`src/rtl/spi_pkg.sv`:
```
// Shared encodings for the SPI register-file peripheral: R/W bit values,
// frame FSM states and the frame-length helper.
package spi_pkg;

    localparam logic RW_WRITE = 1'b1;
    localparam logic RW_READ  = 1'b0;

    typedef enum logic [1:0] {
        ST_IDLE,
        ST_ADDR,
        ST_DATA,
        ST_WAIT_CS
    } spi_state_t;

    function automatic int frame_w(input int addr_w, input int data_w);
        return 1 + addr_w + data_w;
    endfunction

endpackage

```
`src/rtl/spi_sync_edge.sv`:
```
// Multi-flop synchroniser for an asynchronous SPI pin, with one extra flop
// to detect rising/falling edges of the synchronised level.
module spi_sync_edge #(
    parameter int   SYNC_STAGES = 2,
    parameter logic RST_VAL     = 1'b0
) (
    input  logic clk,
    input  logic rst_n,
    input  logic d,
    output logic q,
    output logic rise,
    output logic fall
);

    logic [SYNC_STAGES-1:0] sync;
    logic                   prev;

    always_ff @(posedge clk or negedge rst_n) begin
        if (!rst_n) begin
            sync <= {SYNC_STAGES{RST_VAL}};
            prev <= RST_VAL;
        end else begin
            sync <= {sync[SYNC_STAGES-2:0], d};
            prev <= sync[SYNC_STAGES-1];
        end
    end

    assign q    = sync[SYNC_STAGES-1];
    assign rise = q & ~prev;
    assign fall = ~q & prev;

endmodule

```
`src/rtl/spi_regfile_periph.sv`:
```
// SPI mode-0 peripheral giving an external controller read/write access to a
// bank of NUM_REGS registers; writes commit only on a clean nCS release.
module spi_regfile_periph
    import spi_pkg::*;
#(
    parameter int ADDR_W      = 7,
    parameter int DATA_W      = 8,
    parameter int NUM_REGS    = 5,
    parameter int SYNC_STAGES = 2
) (
    input  logic                       clk,
    input  logic                       rst_n,
    input  logic                       sclk,
    input  logic                       ncs,
    input  logic                       copi,
    output logic                       cipo,
    output logic                       cipo_oe,
    output logic [NUM_REGS*DATA_W-1:0] reg_q,
    output logic                       wr_stb,
    output logic [ADDR_W-1:0]          wr_addr,
    output logic                       frame_err
);

    localparam int FRAME_W = frame_w(ADDR_W, DATA_W);
    localparam int CNT_W   = $clog2(FRAME_W + 1);

    logic sclk_rise, sclk_fall, ncs_s, ncs_rise, ncs_fall, copi_s;
    logic unused_sclk_lvl;
    logic [1:0] unused_copi_edges;

    spi_sync_edge #(.SYNC_STAGES(SYNC_STAGES), .RST_VAL(1'b0)) u_sync_sclk (
        .clk(clk), .rst_n(rst_n), .d(sclk),
        .q(unused_sclk_lvl), .rise(sclk_rise), .fall(sclk_fall)
    );

    // nCS idles high, so reset its synchroniser high to avoid a false frame start
    spi_sync_edge #(.SYNC_STAGES(SYNC_STAGES), .RST_VAL(1'b1)) u_sync_ncs (
        .clk(clk), .rst_n(rst_n), .d(ncs),
        .q(ncs_s), .rise(ncs_rise), .fall(ncs_fall)
    );

    spi_sync_edge #(.SYNC_STAGES(SYNC_STAGES), .RST_VAL(1'b0)) u_sync_copi (
        .clk(clk), .rst_n(rst_n), .d(copi),
        .q(copi_s), .rise(unused_copi_edges[0]), .fall(unused_copi_edges[1])
    );

    spi_state_t          state, state_n;
    logic [CNT_W-1:0]    bit_cnt;
    logic [FRAME_W-1:0]  shift_in;
    logic [DATA_W-1:0]   rd_shift;
    logic                overlong;

    logic                bit_in;
    logic [ADDR_W-1:0]   frame_addr, rd_addr;
    logic [DATA_W-1:0]   frame_data, rd_word;
    logic                frame_rw, wr_hit, load_rd, commit, discard;

    assign bit_in     = sclk_rise & ~ncs_s;
    assign frame_addr = shift_in[DATA_W +: ADDR_W];
    assign frame_data = shift_in[DATA_W-1:0];
    assign frame_rw   = shift_in[FRAME_W-1];
    // on the last address bit the R/W bit sits at ADDR_W-1 and copi completes the address
    assign rd_addr    = {shift_in[ADDR_W-2:0], copi_s};

    always_comb begin
        rd_word = '0;
        wr_hit  = 1'b0;
        for (int k = 0; k < NUM_REGS; k++) begin
            if (rd_addr == ADDR_W'(k))
                rd_word = reg_q[k*DATA_W +: DATA_W];
            if (frame_addr == ADDR_W'(k))
                wr_hit = 1'b1;
        end
    end

    assign load_rd = bit_in && (state == ST_ADDR) && (bit_cnt == CNT_W'(ADDR_W))
                     && (shift_in[ADDR_W-1] == RW_READ);
    assign commit  = (state == ST_WAIT_CS) && !overlong && (frame_rw == RW_WRITE) && wr_hit;
    assign discard = (state == ST_ADDR) || (state == ST_DATA)
                     || ((state == ST_WAIT_CS) && overlong);

    always_comb begin
        state_n = state;
        if (ncs_fall) begin
            state_n = ST_ADDR;
        end else if (ncs_rise) begin
            state_n = ST_IDLE;
        end else if (bit_in) begin
            case (state)
                ST_ADDR: if (bit_cnt == CNT_W'(ADDR_W))      state_n = ST_DATA;
                ST_DATA: if (bit_cnt == CNT_W'(FRAME_W - 1)) state_n = ST_WAIT_CS;
                default: state_n = state;
            endcase
        end
    end

    always_ff @(posedge clk or negedge rst_n) begin
        if (!rst_n) begin
            state     <= ST_IDLE;
            bit_cnt   <= '0;
            shift_in  <= '0;
            rd_shift  <= '0;
            overlong  <= 1'b0;
            cipo      <= 1'b0;
            cipo_oe   <= 1'b0;
            reg_q     <= '0;
            wr_stb    <= 1'b0;
            wr_addr   <= '0;
            frame_err <= 1'b0;
        end else begin
            state     <= state_n;
            wr_stb    <= 1'b0;
            frame_err <= 1'b0;
            if (ncs_fall) begin
                bit_cnt  <= '0;
                shift_in <= '0;
                rd_shift <= '0;
                overlong <= 1'b0;
                cipo     <= 1'b0;
                cipo_oe  <= 1'b0;
            end else if (ncs_rise) begin
                bit_cnt   <= '0;
                cipo      <= 1'b0;
                cipo_oe   <= 1'b0;
                frame_err <= discard;
                if (commit) begin
                    for (int k = 0; k < NUM_REGS; k++)
                        if (frame_addr == ADDR_W'(k))
                            reg_q[k*DATA_W +: DATA_W] <= frame_data;
                    wr_stb  <= 1'b1;
                    wr_addr <= frame_addr;
                end
            end else if (!ncs_s) begin
                if (sclk_rise) begin
                    if (state == ST_ADDR || state == ST_DATA)
                        shift_in <= {shift_in[FRAME_W-2:0], copi_s};
                    if (state != ST_IDLE && bit_cnt != CNT_W'(FRAME_W))
                        bit_cnt <= bit_cnt + 1'b1;
                    if (state == ST_WAIT_CS)
                        overlong <= 1'b1;
                    if (load_rd) begin
                        rd_shift <= rd_word;
                        cipo     <= rd_word[DATA_W-1];
                        cipo_oe  <= 1'b1;
                    end
                // the fall right after the load precedes the MSB's sampling rise, so it holds
                end else if (sclk_fall && state == ST_DATA && cipo_oe
                             && bit_cnt != CNT_W'(ADDR_W + 1)) begin
                    rd_shift <= {rd_shift[DATA_W-2:0], 1'b0};
                    cipo     <= rd_shift[DATA_W-2];
                end
            end
        end
    end

endmodule
```
`config.mk`:
```
export PLATFORM = asap7
export DESIGN_NAME = spi_regfile_periph
export DESIGN_NICKNAME = d
export VERILOG_FILES = /design/src/rtl/spi_pkg.sv /design/src/rtl/spi_sync_edge.sv /design/src/rtl/spi_regfile_periph.sv
export SDC_FILE = /design/constraint.sdc
export NUM_CORES = 1
export LEC_CHECK = 0
export ABC_AREA = 1
export BUFFER_PORTS_ARGS = -buffer_cell BUFx4_ASAP7_75t_R
export CORE_MARGIN = 1
export CORE_UTILIZATION = 31
export CORNER = BC
export CTS_CLUSTER_DIAMETER = 40
export DETAILED_ROUTE_END_ITERATION = 16
export RECOVER_POWER = 25
export SYNTH_ARGS = -nofsm -noshare
export SYNTH_HDL_FRONTEND = slang
export SYNTH_HIERARCHICAL = 1
export SYNTH_MINIMUM_KEEP_SIZE = 0
export SYNTH_SLANG_ARGS = --single-unit
```
`constraint.sdc`:
```
# times in ps, capacitances in fF
create_clock -name clk -period 286 [get_ports clk]
set_input_delay 14.3 -clock clk [delete_from_list [all_inputs] [get_ports clk]]
set_output_delay 14.3 -clock clk [all_outputs]
set_load 0.5 [all_outputs]
```
# After elaboration in Yosys (flattened, before gate mapping)

Cells that the tools add are included.

$add $sub $neg: 1
Reductions and logical operators: 40
Bitwise logic cells: 11
Equal/unequal tests: 22
Mux-type cells: 53

Operators by type and width:

| operator              | count |
|---|---|
| $mux W16              | 5 |
| $mux W7               | 6 |
| $mux W8               | 5 |
| $reduce_and A4 Y1     | 9 |
| $eq A7 B2 Y1 const B  | 4 |
| $mux W1               | 26 |
| $mux W5               | 5 |
| $reduce_bool A3 Y1    | 5 |
| $eq A7 B1 Y1 const B  | 2 |
| $eq A7 B3 Y1 const B  | 2 |
| $logic_not A7 Y1      | 2 |
| $reduce_and A3 Y1     | 4 |
| $logic_and A1 B1 Y1   | 11 |
| $mux W2               | 5 |
| $ne A4 B3 Y1 const B  | 2 |
| $reduce_bool A2 Y1    | 4 |
| $reduce_bool A4 Y1    | 2 |
| $not A1 Y1            | 6 |
| $add A5 B1 Y5 const B | 1 |
| $and A1 B1 Y1         | 5 |
| $eq A5 B3 Y1 const B  | 1 |
| $eq A5 B4 Y1 const B  | 1 |
| $ne A5 B4 Y1 const B  | 1 |
| $ne A5 B5 Y1 const B  | 1 |
| 10 further kinds      | 12 |

Register bits: 90
Word-level logic and storage cells: 147
Output and inout port bits: 51

# Depth between registers and ports, before layout

Gate-level depths: netlist of the first run.

Depth after elaboration: 11
Depth in mapped cells: 13
Gate-level depth less buffers: 11

# Modules after synthesis

The synthesis of the first run kept the hierarchy.

By module, submodules not included:

| module             | sequential area each (um^2) | area an instance (um^2) | cells each | times used |
|---|---|---|---|---|
| spi_regfile_periph | 31.085                      | 70.174                  | 496        | 1 |
| spi_sync_edge      | 1.137                       | 1.604                   | 9          | 3 |

# Worst setup path before layout of the first run

No wires, ideal clock.

Kind: reg-to-reg
Start point: register u_sync_ncs.prev
End point: register reg_q[14]
Path slack: 58.9 ps
Data arrival time: 211.9 ps
Data required time: 270.8 ps
Setup time: 15.2 ps
Cell stages (with the launch flop): 12
Cells stage by stage: DFFASRHQNx1 INVx2 NOR2x1 INVx4 NOR2x2 INVx6 NOR3x2 AND2x2 NAND3x2 BUFx6f NAND2x1 OAI21x1

Cells in the longest elaborated chain, start to end: 3
Elaborated cells between the ends (all ways): 5
Classes of those cells: bitwise (4); reduce/logical (1)

RTL lines:

| what                          | line                      | RTL |
|---|---|---|
| start, declared               | spi_sync_edge.sv:16       | `logic prev;` |
| start signal, assigned        | spi_sync_edge.sv:24       | `prev <= sync[SYNC_STAGES-1];` |
| $not A1 Y1                    | spi_sync_edge.sv:29       | `assign rise = q & ~prev;` |
| $and A1 B1 Y1                 | spi_sync_edge.sv:29       |  |
| net ncs_rise                  | spi_regfile_periph.sv:27  | `logic sclk_rise, sclk_fall, ncs_s, ncs_rise, ncs_fall, copi_s;` |
| $reduce_and A4 Y1 (no line)   | -                         |  |
| end signal, assigned by index | spi_regfile_periph.sv:129 | `reg_q[k*DATA_W +: DATA_W] <= frame_data;` |
| end, declared                 | spi_regfile_periph.sv:18  | `output logic [NUM_REGS*DATA_W-1:0] reg_q,` |

The timed path passes the listed nets, and every way through them passes these cells.
A chain may end at the register's enable or synchronous reset.

# Worst setup path after layout of the first run

Start point: register u_sync_ncs.sync[1]
End point: register reg_q[29]

Cells in the longest elaborated chain, start to end: 4
Elaborated cells between the ends (all ways): 5
Classes of those cells: bitwise (4); reduce/logical (1)

RTL lines:

| what                        | line                     | RTL |
|---|---|---|
| start, declared             | spi_sync_edge.sv:15      | `logic [SYNC_STAGES-1:0] sync;` |
| start signal, assigned      | spi_sync_edge.sv:20      | `sync <= {SYNC_STAGES{RST_VAL}};` |
| start signal, assigned      | spi_sync_edge.sv:23      | `sync <= {sync[SYNC_STAGES-2:0], d};` |
| $not A1 Y1                  | spi_sync_edge.sv:30      | `assign fall = ~q & prev;` |
| $and A1 B1 Y1               | spi_sync_edge.sv:30      |  |
| net ncs_fall                | spi_regfile_periph.sv:27 |  |
| $not A1 Y1 (no line)        | -                        |  |
| $reduce_and A4 Y1 (no line) | -                        |  |

The timed path passes the listed nets, and every way through them passes these cells.

==> flow_summary.rst, run 1 <==
.. list-table::
   :header-rows: 1

   * - Metric
     - Value
   * - CP peak stage delay
     - between 50 and 60 ps
   * - Cell repeated most along the worst path
     - NOR2x2
   * - Maximum Capacitance Violations
     - 0
   * - Mapped Cells
     - about 520
   * - Via density per instance
     - approximately 6.0
   * - Power density of the placed cells
     - a little over 10000 mW/mm^2
   * - Required time reported for the critical path endpoint
     - approximately 320 ps
   * - Number of clock sinks
     - 90
   * - Hold Crit Class
     - in2reg
   * - Sort of element at the end of the critical path
     - register
   * - Clock-pin slew on the worst setup and hold paths
     - 21 ps
   * - Launch point of the critical path
     - u_sync_ncs/sync[1]$_DFF_PN1_
   * - Sum of routed wire length over all layers
     - between 1000 and 1500 um
   * - Number of buffers and inverters on the critical path
     - 2
   * - Diode insertion count for antenna repair
     - 0
   * - Signed area change from the synthesized netlist to the final layout
     - 19.2%
   * - Final number of setup-violating endpoints
     - 0
   * - Least-Margin Pin Slew
     - 266 ps
   * - Number of nets in the layout
     - 674
   * - Worst EP arrival
     - just under 300 ps
   * - Summed instance area of the synthesized netlist
     - around 74 sq um
   * - Vias
     - 4755
   * - Result of the run
     - finished, final reports clean
   * - IO buf count
     - 55
   * - Final Hold Viols
     - 0
   * - Worst Hold Launch
     - copi
   * - Syn avg cell area
     - roughly 0.14 sq um
   * - Die outline area
     - just over 300 sq um
   * - Post-detailed-route DRC marker count
     - 0
   * - Post-route clock period utilization
     - about nine tenths
   * - Initial drt markers
     - between 100 and 150
   * - Worst setup slack for register-to-register paths
     - ~30 ps
   * - Final setup TNS
     - 0 ps
   * - Number of detailed-routing iterations run before antenna repair
     - 4
   * - Clock period minus final worst setup slack
     - about 260 ps
   * - Buffers inserted during post-CTS setup optimization
     - 0
   * - Vias in the first global route
     - ~4300
   * - Weighted congestion reported at the end of routability-driven placement
     - 0.544
   * - IR drop worst, VDD
     - approximately 3.3 mV
   * - Global routing M2 resource utilization
     - between 15 and 20%
   * - Unrepaired setup endpoints after global routing
     - false
   * - Antenna-violating nets left
     - 0
   * - TritonCTS clock tree
     - done
   * - GRT Util Overall
     - 5.98%
   * - Count of synthesis-stage warnings from yosys
     - 35
   * - Final count of pins violating max slew
     - 0
   * - Hold Crit Depth
     - 4
   * - Wire length per cell after detailed routing
     - 1.85 um
   * - Slowest CP cell
     - DFFASRHQNx1
   * - Core Util, Final
     - 37.3%
   * - Overall overflow remaining after global route
     - 0
   * - Total number of placement rows
     - 57
   * - Starting utilization of the core area
     - a little under a third
   * - Clock latency on the worst-skew pair
     - approximately 49 ps
   * - Worst rel slew slack
     - 16.7%
   * - Root Buffer Master
     - BUFx4
   * - Total clock buffers created by CTS
     - 9
   * - Largest clock skew in the final design
     - around 3.5 ps
   * - Dominant delay contributor by cell family on the critical path
     - simple AND/OR/NAND/NOR gates
   * - Total half-perimeter wirelength after legalization and detailed placement
     - approximately 1100 um
   * - Top-level I/O count
     - 56
   * - Sum of routed wire segments on M2
     - approximately 630 um
   * - GRT busiest layer
     - M2
   * - Worst R2R Start
     - u_sync_ncs/sync[1]$_DFF_PN1_
   * - Cell depth of the worst flop-to-flop path
     - 9
   * - Wire length of the first global-routing pass
     - ~2300 um
   * - Element type at the critical path start
     - register
   * - P_leak
     - 43.1 nW
   * - Largest fanout on the critical path
     - 16
   * - Clock Path Buffers
     - 2
   * - Die width
     - about 17 um
   * - WL M4
     - 88 um
   * - M4 Track Usage GR
     - under 10%
   * - Maximum achievable frequency
     - a little under 4 GHz
   * - Routing usage on M3
     - roughly 11%
   * - Y dimension of the die
     - roughly 17 um
   * - Pin count of the biggest net entering global routing
     - between 70 and 80
   * - Cells along the critical path
     - INVx4, NOR2x2, NOR2x2, INVx6, NOR3x2, AND2x2, NAND3x2, NAND2x1, OAI21x1
   * - Crit path depth
     - 9
   * - Fraction of layout cells with a size suffix above 1
     - between 10% and 20%
   * - Area of the core
     - ~240 sq um
   * - Detailed-routed wire length on M3
     - between 600 and 700 um
   * - Level count of the clock H-tree
     - 3
   * - Resized Gates After CTS
     - 0
   * - Path type of the worst setup path
     - reg2reg
-- final cells by class --
class                           instances  area, sq um
Inverter                              104         4.93
Multi-Input combinational cell        300         33.0
Tap cell                              114         3.32
Clock inverter                          2        0.175
Timing Repair Buffer                   74         7.19
Tie cell                               90         3.94
Clock buffer                           14         1.91
Fill cell                            1220          149
Sequential cell                        90         34.1
-- registers in the layout (all words and copies together) (netlist names) --
| register | flops |
|---|---|
| bit_cnt | 5 |
| cipo | 1 |
| cipo_oe | 1 |
| frame_err | 1 |
| overlong | 1 |
| rd_shift | 7 |
| reg_q | 40 |
| shift_in | 16 |
| state | 2 |
| u_sync_copi/sync | 2 |
| u_sync_ncs/prev | 1 |
| u_sync_ncs/sync | 2 |
| u_sync_sclk/prev | 1 |
| u_sync_sclk/sync | 2 |
| wr_addr | 7 |
| wr_stb | 1 |
-- per-layer routing --
layer | part of all wire [%] | up-vias
M7 | 0 | -
M6 | 0 | 0
M5 | 3.0 | 0
M4 | 6.0 | 47
M3 | 48 | 180
M2 | 43 | 2699
M1 | - | 1829
-- worst reg2reg max path: stages (launching register included) --
cell	delay, ps
DFFASRHQNx1	54
INVx4	11
NOR2x2	24
NOR2x2	23
INVx6	15
NOR3x2	21
AND2x2	30
NAND3x2	34
NAND2x1	22
OAI21x1	8
-- cells in the final DEF (no fill, tap or decap), types with 2 or more instances in the layout --
master,instances
TIEHIx1,90
AND2x2,9
AND3x1,16
DFFASRHQNx1,90
NAND2x1,50
AOI21x1,19
BUFx2,13
NAND3x2,4
NOR2x1,50
OA21x2,5
BUFx12,2
OAI22x1,9
OAI21x1,46
BUFx3,5
BUFx8,3
INVx2,6
AO21x1,38
BUFx6f,2
INVx4,5
NAND2x2,5
NAND3x1,31
NOR3x1,3
OR3x1,3
INVx1,92
BUFx4,63
NOR2x2,6
-- power breakdown --
group          internal (mW)  total [mW]  switching [mW]
Combinational         0.0600       0.231           0.171
Sequential             0.316       0.345          0.0286
Clock                  0.174       0.338           0.164
-- metrics by stage --
step / worst slack [ps] / total power [mW] / hold slack, ps / instances / instance area, sq um
after global placement: 38.4 / 0.583 / 20.6 / 760 / 85.7
after global routing: 21.4 / 0.947 / 0.0215 / 788 / 88.6
after floorplan: 58.9 / 0.552 / -11.5 / 605 / 78.1
final: 29.7 / 0.914 / 2.97 / 788 / 88.6
after detailed placement: 35.6 / 0.583 / 20.6 / 760 / 85.7
after CTS: 31.4 / 0.921 / 1.15 / 786 / 88.5
-- what timing repair did --
action,in CTS,in global routing
setup endpoints to repair,0,0
hold buffers,10,2
endpoints found under the hold margin,59,3
-- final timing paths --
path | end
worst max-delay path | reg_q[29]$_DFFE_PN0P_
worst min-delay path | u_sync_copi/sync[0]$_DFF_PN0_
worst max register to register | reg_q[29]$_DFFE_PN0P_
worst min register to register | u_sync_ncs/sync[1]$_DFF_PN1_
max in group asynchronous | u_sync_ncs/prev$_DFF_PN1_
min in group asynchronous | reg_q[3]$_DFFE_PN0P_
No activity file was read; power rests on OpenSTA's default activity.
==> inputs of run 2 (changes only) <==
--- a/config.mk
+++ b/config.mk
@@ -7,6 +7,7 @@
 export LEC_CHECK = 0
 export ABC_AREA = 1
 export BUFFER_PORTS_ARGS = -buffer_cell BUFx4_ASAP7_75t_R
+export CORE_ASPECT_RATIO = 0.8
 export CORE_MARGIN = 1
 export CORE_UTILIZATION = 31
 export CORNER = BC
==> flow_summary.rst, run 2 (synthesis gave the netlist of run 1 again) <==
.. list-table::
   :header-rows: 1

   * - Metric
     - Value
   * - Clock period minus final worst setup slack
     - 257 ps (+0.416 ps)
   * - Path type of the worst setup path
     - reg2reg
   * - Via density per instance
     - 6.29 (+4.3%)
   * - Final-layout worst hold slack
     - 3.46 ps (+0.494 ps)
   * - Sum of routed wire length over all layers
     - 1510 um (+3.3%)
   * - Total clock buffers created by CTS
     - 9 (unchanged)
   * - Die width
     - 19.3 um (+10%)
   * - GRT Util Overall
     - 6.39% (+0.41 points)
   * - GRT busiest layer
     - M2
   * - Unrepaired setup endpoints after global routing
     - false
   * - Cell repeated most along the worst path
     - NOR2x2
   * - Power density of the placed cells
     - 9350 mW/mm^2 (-9.3%)
   * - Weighted congestion reported at the end of routability-driven placement
     - 0.561 (+3.0%)
   * - Worst rel slew slack
     - 24.1% (+7.4 points)
   * - Maximum achievable frequency
     - 3.90 GHz (-0.16%)
   * - Number of flip-flops under the largest register name
     - 40 (unchanged)
   * - Buffers inserted during post-CTS setup optimization
     - 0 (unchanged)
   * - Final-layout fill cell count
     - 1155 (-5.3%)
   * - Commonest cells after routing, fill and taps aside
     - INVx1, DFFASRHQNx1, TIEHIx1
   * - Largest clock skew in the final design
     - 3.21 ps (-0.298 ps)
   * - Clock Path Buffers
     - 2 (unchanged)
   * - Global routing M2 resource utilization
     - 16.0% (+0.86 points)
   * - Total half-perimeter wirelength after legalization and detailed placement
     - 1160 um (+4.8%)
   * - Pin count of the biggest net entering global routing
     - 69 (-8.0%)
   * - IO buf count
     - 55 (unchanged)
   * - CP peak stage delay
     - 53 ps (about the same)
   * - Least-Margin Pin Slew
     - 243 ps (-23.6 ps)
   * - Sort of element at the end of the critical path
     - register
   * - Y dimension of the die
     - 15.8 um (-9.4%)
   * - Final count of pins violating max slew
     - 0 (unchanged)
   * - Result of the run
     - finished, final reports clean
   * - Die outline area
     - 306 sq um (+0.12%)
   * - Element type at the critical path start
     - register
   * - Antenna-violating nets left
     - 0 (unchanged)
   * - Root Buffer Master
     - BUFx4
   * - Number of detailed-routing iterations run before antenna repair
     - 3 (-1)
   * - Clock latency on the worst-skew pair
     - 49 ps (about the same)
   * - M4 Track Usage GR
     - 2.27% (+0.88 points)
   * - Diode insertion count for antenna repair
     - 0 (unchanged)
   * - Slowest CP cell
     - DFFASRHQNx1
   * - Final number of setup-violating endpoints
     - 0 (unchanged)
   * - Post-detailed-route DRC marker count
     - 0 (unchanged)
   * - P_leak
     - 41.8 nW (-3.0%)
   * - Number of clock sinks
     - 90 (unchanged)
   * - Hold Crit Class
     - in2reg
   * - Cells along the critical path
     - INVx4, NOR2x2, NOR2x2, INVx6, NOR3x2, AND2x2, NAND3x2, NAND2x1, OAI21x1
   * - Placement Cell Area
     - 85.0 sq um (-0.82%)
   * - Required time reported for the critical path endpoint
     - 320 ps (about the same)
   * - Signed area change from the synthesized netlist to the final layout
     - 17.1%
   * - Largest fanout on the critical path
     - 16 (unchanged)
   * - Commonest non-fill, non-tap cell in the layout
     - INVx1
   * - Final setup TNS
     - 0 ps (unchanged)
   * - Post-route clock period utilization
     - 89.8% (+0.15 points)
   * - Post-route standard cell area excluding fillers
     - 87.0 sq um (-1.8%)
   * - Initial drt markers
     - 82 (-22%)
   * - Final Hold Viols
     - 0 (unchanged)
   * - Vias in the first global route
     - 4492 (+4.8%)
   * - Overall overflow remaining after global route
     - 0 (unchanged)
   * - Starting utilization of the core area
     - 31.9% (+0.59 points)
   * - Fraction of layout cells with a size suffix above 1
     - 19.0% (-0.84 points)
   * - Level count of the clock H-tree
     - 3 (unchanged)
   * - Largest register by flop count
     - reg_q
   * - Vias
     - 4825 (+1.5%)
   * - Top Registers
     - reg_q: 40 flops, shift_in: 16 flops
   * - Number of nets in the layout
     - 672 (-0.30%)
   * - Clock-pin slew on the worst setup and hold paths
     - 18 ps (-3 ps)
   * - Area of the core
     - 233 sq um (-1.9%)
   * - Worst EP arrival
     - 291 ps (about the same)
   * - Top-level I/O count
     - 56 (unchanged)
   * - Maximum Capacitance Violations
     - 0 (unchanged)
   * - Total number of placement rows
     - 50 (-12%)
   * - Wire length per cell after detailed routing
     - 1.96 um (+6.1%)
   * - IR drop worst, VDD
     - 3.69 mV (+12%)
   * - Routing usage on M3
     - 11.8% (+0.74 points)
   * - Wire length of the first global-routing pass
     - 2410 um (+6.0%)
   * - TritonCTS clock tree
     - done
-- run 2: path summary, 6_finish.rpt --
path	startpoint	to	slack, ps	cells after the start
max	u_sync_ncs/sync[1]$_DFF_PN1_	reg_q[25]$_DFFE_PN0P_	29	9
min	copi	u_sync_copi/sync[0]$_DFF_PN0_	3	4
max in group asynchronous	rst_n	shift_in[0]$_DFFE_PN0P_	163	4
min reg2reg	u_sync_copi/sync[0]$_DFF_PN0_	u_sync_copi/sync[1]$_DFF_PN0_	31	1
max reg2reg	u_sync_ncs/sync[1]$_DFF_PN1_	reg_q[25]$_DFFE_PN0P_	29	9
min in group asynchronous	rst_n	wr_addr[0]$_DFFE_PN0P_	35	3
-- run 2: critical path, delay by kind of cell, from the launching register on --
family | cells | cell delay [ps]
compound gates | 1 | 8
flops | 1 | 53
simple gates | 6 | 144
buf+inv | 2 | 26
-- run 2: area by class of cell --
cell class | count | area [sq um] | share of cell area (%)
Tap cell | 100 | 2.92 | 3.35
Sequential cell | 90 | 34.1 | 39.2
Clock buffer | 10 | 1.09 | 1.26
Clock inverter | 1 | 0.0729 | 0.0838
Inverter | 104 | 4.93 | 5.66
Tie cell | 90 | 3.94 | 4.52
Multi-Input combinational cell | 300 | 33.0 | 38.0
Timing Repair Buffer | 72 | 6.90 | 7.93
-- run 2: where the power goes --
group,internal [mW],switching [mW],leakage (nW)
Combinational,0.0562,0.168,31.6
Clock,0.0930,0.148,0.886
Sequential,0.317,0.0322,9.28
-- run 2: per-stage QoR --
| stage | instances | total power, mW | setup WS [ps] | utilization (%) |
|---|---|---|---|---|
| after detailed placement | 744 | 0.579 | 34.5 | 36.4 |
| after global placement | 744 | 0.577 | 38.4 | 36.4 |
| after floorplan | 605 | 0.552 | 58.9 | - |
| after CTS | 767 | 0.822 | 30.3 | 37.3 |
| after global routing | 767 | 0.847 | 17.5 | 37.3 |
| final | 767 | 0.814 | 29.3 | 37.3 |
-- run 2: timing repair --
action,4_1_cts,5_1_grt
endpoints found under the hold margin,48,0
hold buffers,12,0
resized for setup,0,0
-- run 2: metal layers --
| layer | up-vias | routed length [um] |
|---|---|---|
| M2 | 2741 | 645 |
| M1 | 1820 | - |
| M4 | 45 | 128 |
| M5 | 0 | 37 |
| M3 | 219 | 695 |
| M7 | - | 0 |
| M6 | 0 | 0 |
==> inputs of run 3 (changes only) <==
--- a/config.mk
+++ b/config.mk
@@ -13,7 +13,7 @@
 export CORNER = BC
 export CTS_CLUSTER_DIAMETER = 40
 export DETAILED_ROUTE_END_ITERATION = 16
-export RECOVER_POWER = 25
+export GPL_ROUTABILITY_DRIVEN = 0
 export SYNTH_ARGS = -nofsm -noshare
 export SYNTH_HDL_FRONTEND = slang
 export SYNTH_HIERARCHICAL = 1
==> flow_summary.rst, run 3 (synthesis gave the netlist of run 1 again) <==
.. list-table::
   :header-rows: 1

   * - Metric
     - Value
   * - Result of the run
     - finished, final reports clean
   * - Die width
     - 19.3 um (unchanged)
   * - Non-filler cells, final
     - 767 (unchanged)
   * - Cell repeated most along the worst path
     - NOR2x2
   * - Detailed-routed wire length on M3
     - 695 um (unchanged)
   * - Dominant delay contributor by cell family on the critical path
     - simple AND/OR/NAND/NOR gates
   * - Via density per instance
     - 6.29 (unchanged)
   * - Cell depth of the worst flop-to-flop path
     - 9 (unchanged)
   * - Path type of the worst setup path
     - reg2reg
   * - Post-detailed-route DRC marker count
     - 0 (unchanged)
   * - CP peak stage delay
     - 53 ps (about the same)
   * - Clock-pin slew on the worst setup and hold paths
     - 18 ps (about the same)
   * - Vias in the first global route
     - 4492 (unchanged)
   * - Largest clock skew in the final design
     - 3.21 ps (unchanged)
   * - WL M4
     - 128 um (unchanged)
   * - P_leak
     - 41.8 nW (about the same)
   * - Clock share of power
     - 29.6% (about the same)
   * - GRT Util Overall
     - 6.39% (unchanged)
   * - Wire length per cell after detailed routing
     - 1.96 um (unchanged)
   * - Fraction of layout cells with a size suffix above 1
     - 19.0% (unchanged)
   * - Commonest non-fill, non-tap cell in the layout
     - INVx1
   * - Clock period minus final worst setup slack
     - 257 ps (unchanged)
   * - Clock Path Buffers
     - 2 (unchanged)
   * - Cells along the critical path
     - INVx4, NOR2x2, NOR2x2, INVx6, NOR3x2, AND2x2, NAND3x2, NAND2x1, OAI21x1
   * - Total number of placement rows
     - 50 (unchanged)
   * - Largest fanout on the critical path
     - 16 (unchanged)
   * - Number of buffers and inverters on the critical path
     - 2 (unchanged)
   * - Top Registers
     - reg_q: 40 flops, shift_in: 16 flops
   * - Crit path depth
     - 9 (unchanged)
   * - Final count of pins violating max slew
     - 0 (unchanged)
   * - Launch point of the critical path
     - u_sync_ncs/sync[1]$_DFF_PN1_
   * - Unrepaired setup endpoints after global routing
     - false
   * - Initial drt markers
     - 82 (unchanged)
   * - Worst Hold Launch
     - copi
   * - Number of clock sinks
     - 90 (unchanged)
   * - Sum of routed wire segments on M2
     - 645 um (unchanged)
   * - IO buf count
     - 55 (unchanged)
   * - Sort of element at the end of the critical path
     - register
   * - IR drop worst, VDD
     - 3.69 mV (about the same)
   * - Worst rel slew slack
     - 54.3% (+30 points)
   * - Total half-perimeter wirelength after legalization and detailed placement
     - 1160 um (unchanged)
   * - Number of detailed-routing iterations run before antenna repair
     - 3 (unchanged)
   * - Hold Crit Depth
     - 4 (unchanged)
   * - Slowest CP cell
     - DFFASRHQNx1
   * - Worst EP arrival
     - 291 ps (about the same)
   * - Commonest cells after routing, fill and taps aside
     - INVx1, DFFASRHQNx1, TIEHIx1
   * - Hold Crit Class
     - in2reg
   * - Starting utilization of the core area
     - 31.9% (unchanged)
   * - Least-Margin Pin Slew
     - 146 ps (-96.7 ps)
   * - Y dimension of the die
     - 15.8 um (unchanged)
   * - Wire length of the first global-routing pass
     - 2410 um (unchanged)
   * - Total clock buffers created by CTS
     - 9 (unchanged)
   * - Element type at the critical path start
     - register
   * - Internal power summed over all cells
     - 0.466 mW (about the same)
   * - Number of nets in the layout
     - 672 (unchanged)
   * - Level count of the clock H-tree
     - 3 (unchanged)
   * - TritonCTS clock tree
     - done
   * - Top-level I/O count
     - 56 (unchanged)
   * - Maximum achievable frequency
     - 3.90 GHz (unchanged)
   * - Final-layout fill cell count
     - 1154 (-0.087%)
   * - Area of the core
     - 233 sq um (unchanged)
   * - Vias
     - 4825 (unchanged)
   * - Antenna-violating nets left
     - 0 (unchanged)
   * - Net switching power
     - 0.348 mW (about the same)
   * - Overall overflow remaining after global route
     - 0 (unchanged)
   * - Sw Share
     - 42.8% (about the same)
   * - Final Hold Viols
     - 0 (unchanged)
   * - Required time reported for the critical path endpoint
     - 320 ps (about the same)
   * - Diode insertion count for antenna repair
     - 0 (unchanged)
   * - Power density of the placed cells
     - 9350 mW/mm^2 (about the same)
   * - Clock latency on the worst-skew pair
     - 49 ps (about the same)
   * - Post-route clock period utilization
     - 89.8% (unchanged)
   * - Maximum Capacitance Violations
     - 0 (unchanged)
   * - Fraction of power consumed by sequential logic
     - 42.8% (about the same)
   * - Die outline area
     - 306 sq um (unchanged)
   * - Final number of setup-violating endpoints
     - 0 (unchanged)
   * - Signed area change from the synthesized netlist to the final layout
     - 17.1% (about the same)
   * - Number of flip-flops under the largest register name
     - 40 (unchanged)
   * - Largest register by flop count
     - reg_q
   * - Pin count of the biggest net entering global routing
     - 69 (unchanged)
   * - Sum of routed wire length over all layers
     - 1510 um (unchanged)
   * - Placed Cells incl. Taps
     - 744 (unchanged)
   * - Worst R2R Start
     - u_sync_ncs/sync[1]$_DFF_PN1_
   * - Final setup TNS
     - 0 ps (unchanged)
   * - Combinational power share
     - 27.5% (about the same)
   * - Root Buffer Master
     - BUFx4
-- run 3: cell count changes in the layout (fill, tap and decap cells not counted) --
| cell | delta |
|---|---|
| BUFx2 | -1 |
| BUFx4 | +1 |
-- run 3: worst paths after layout --
path                                                 end  slack (ps)
max                                reg_q[25]$_DFFE_PN0P_          29
min                        u_sync_copi/sync[0]$_DFF_PN0_           3
max reg2reg                        reg_q[25]$_DFFE_PN0P_          29
min reg2reg                u_sync_copi/sync[1]$_DFF_PN0_          31
max in group asynchronous        shift_in[0]$_DFFE_PN0P_         207
min in group asynchronous         wr_addr[0]$_DFFE_PN0P_          10
-- run 3: final cells by class --
type / count / area (sq um) / share of cell area (%)
sequential: 90 / 34.1 / 39.2
multi-input combinational: 300 / 33.0 / 38.0
timing repair buffer: 72 / 6.93 / 7.96
inverter: 104 / 4.93 / 5.66
tie: 90 / 3.94 / 4.52
tap: 100 / 2.92 / 3.35
clock buffer: 10 / 1.09 / 1.26
clock inverter: 1 / 0.0729 / 0.0838
-- run 3: timing repair --
item / in CTS / in global routing
setup buffers: 0 / 0
endpoints found under the hold margin: 48 / 0
resized for setup: 0 / 0
hold buffers: 12 / 0
-- run 3: metrics by stage --
step                setup slack [ps]  hold slack [ps]  total power [mW]  util [%]  cell area, sq um
finish                          29.3             3.46             0.814      37.3              87.0
CTS                             30.3             1.60             0.822      37.3              87.0
global route                    17.5            0.671             0.847      37.3              87.0
global placement                38.4             20.6             0.577      36.4              85.0
floorplan                       58.9            -11.5             0.552         -              78.1
detailed placement              34.5             20.6             0.579      36.4              85.0
-- run 3: worst register-to-register path, stage delays in order, from the launching register on --
cell         delay [ps]
DFFASRHQNx1          53
INVx4                11
NOR2x2               25
NOR2x2               23
INVx6                16
NOR3x2               21
AND2x2               30
NAND3x2              33
NAND2x1              23
OAI21x1               8
-- run 3: per-layer routing --
metal | share of wire [%] | global-route usage [%]
M7 | 0 | 0
M6 | 0 | 0
M5 | 2.5 | 1.37
M4 | 8.5 | 2.27
M3 | 46 | 11.8
M2 | 43 | 16.0
-- run 3: power by group through the flow --
stage,Clock [mW],Sequential [mW],Combinational [mW]
global route,0.261,0.350,0.236
finish,0.241,0.349,0.224
CTS,0.248,0.349,0.225
detailed placement,0,0.358,0.221
floorplan,0,0.334,0.219
global placement,0,0.358,0.219
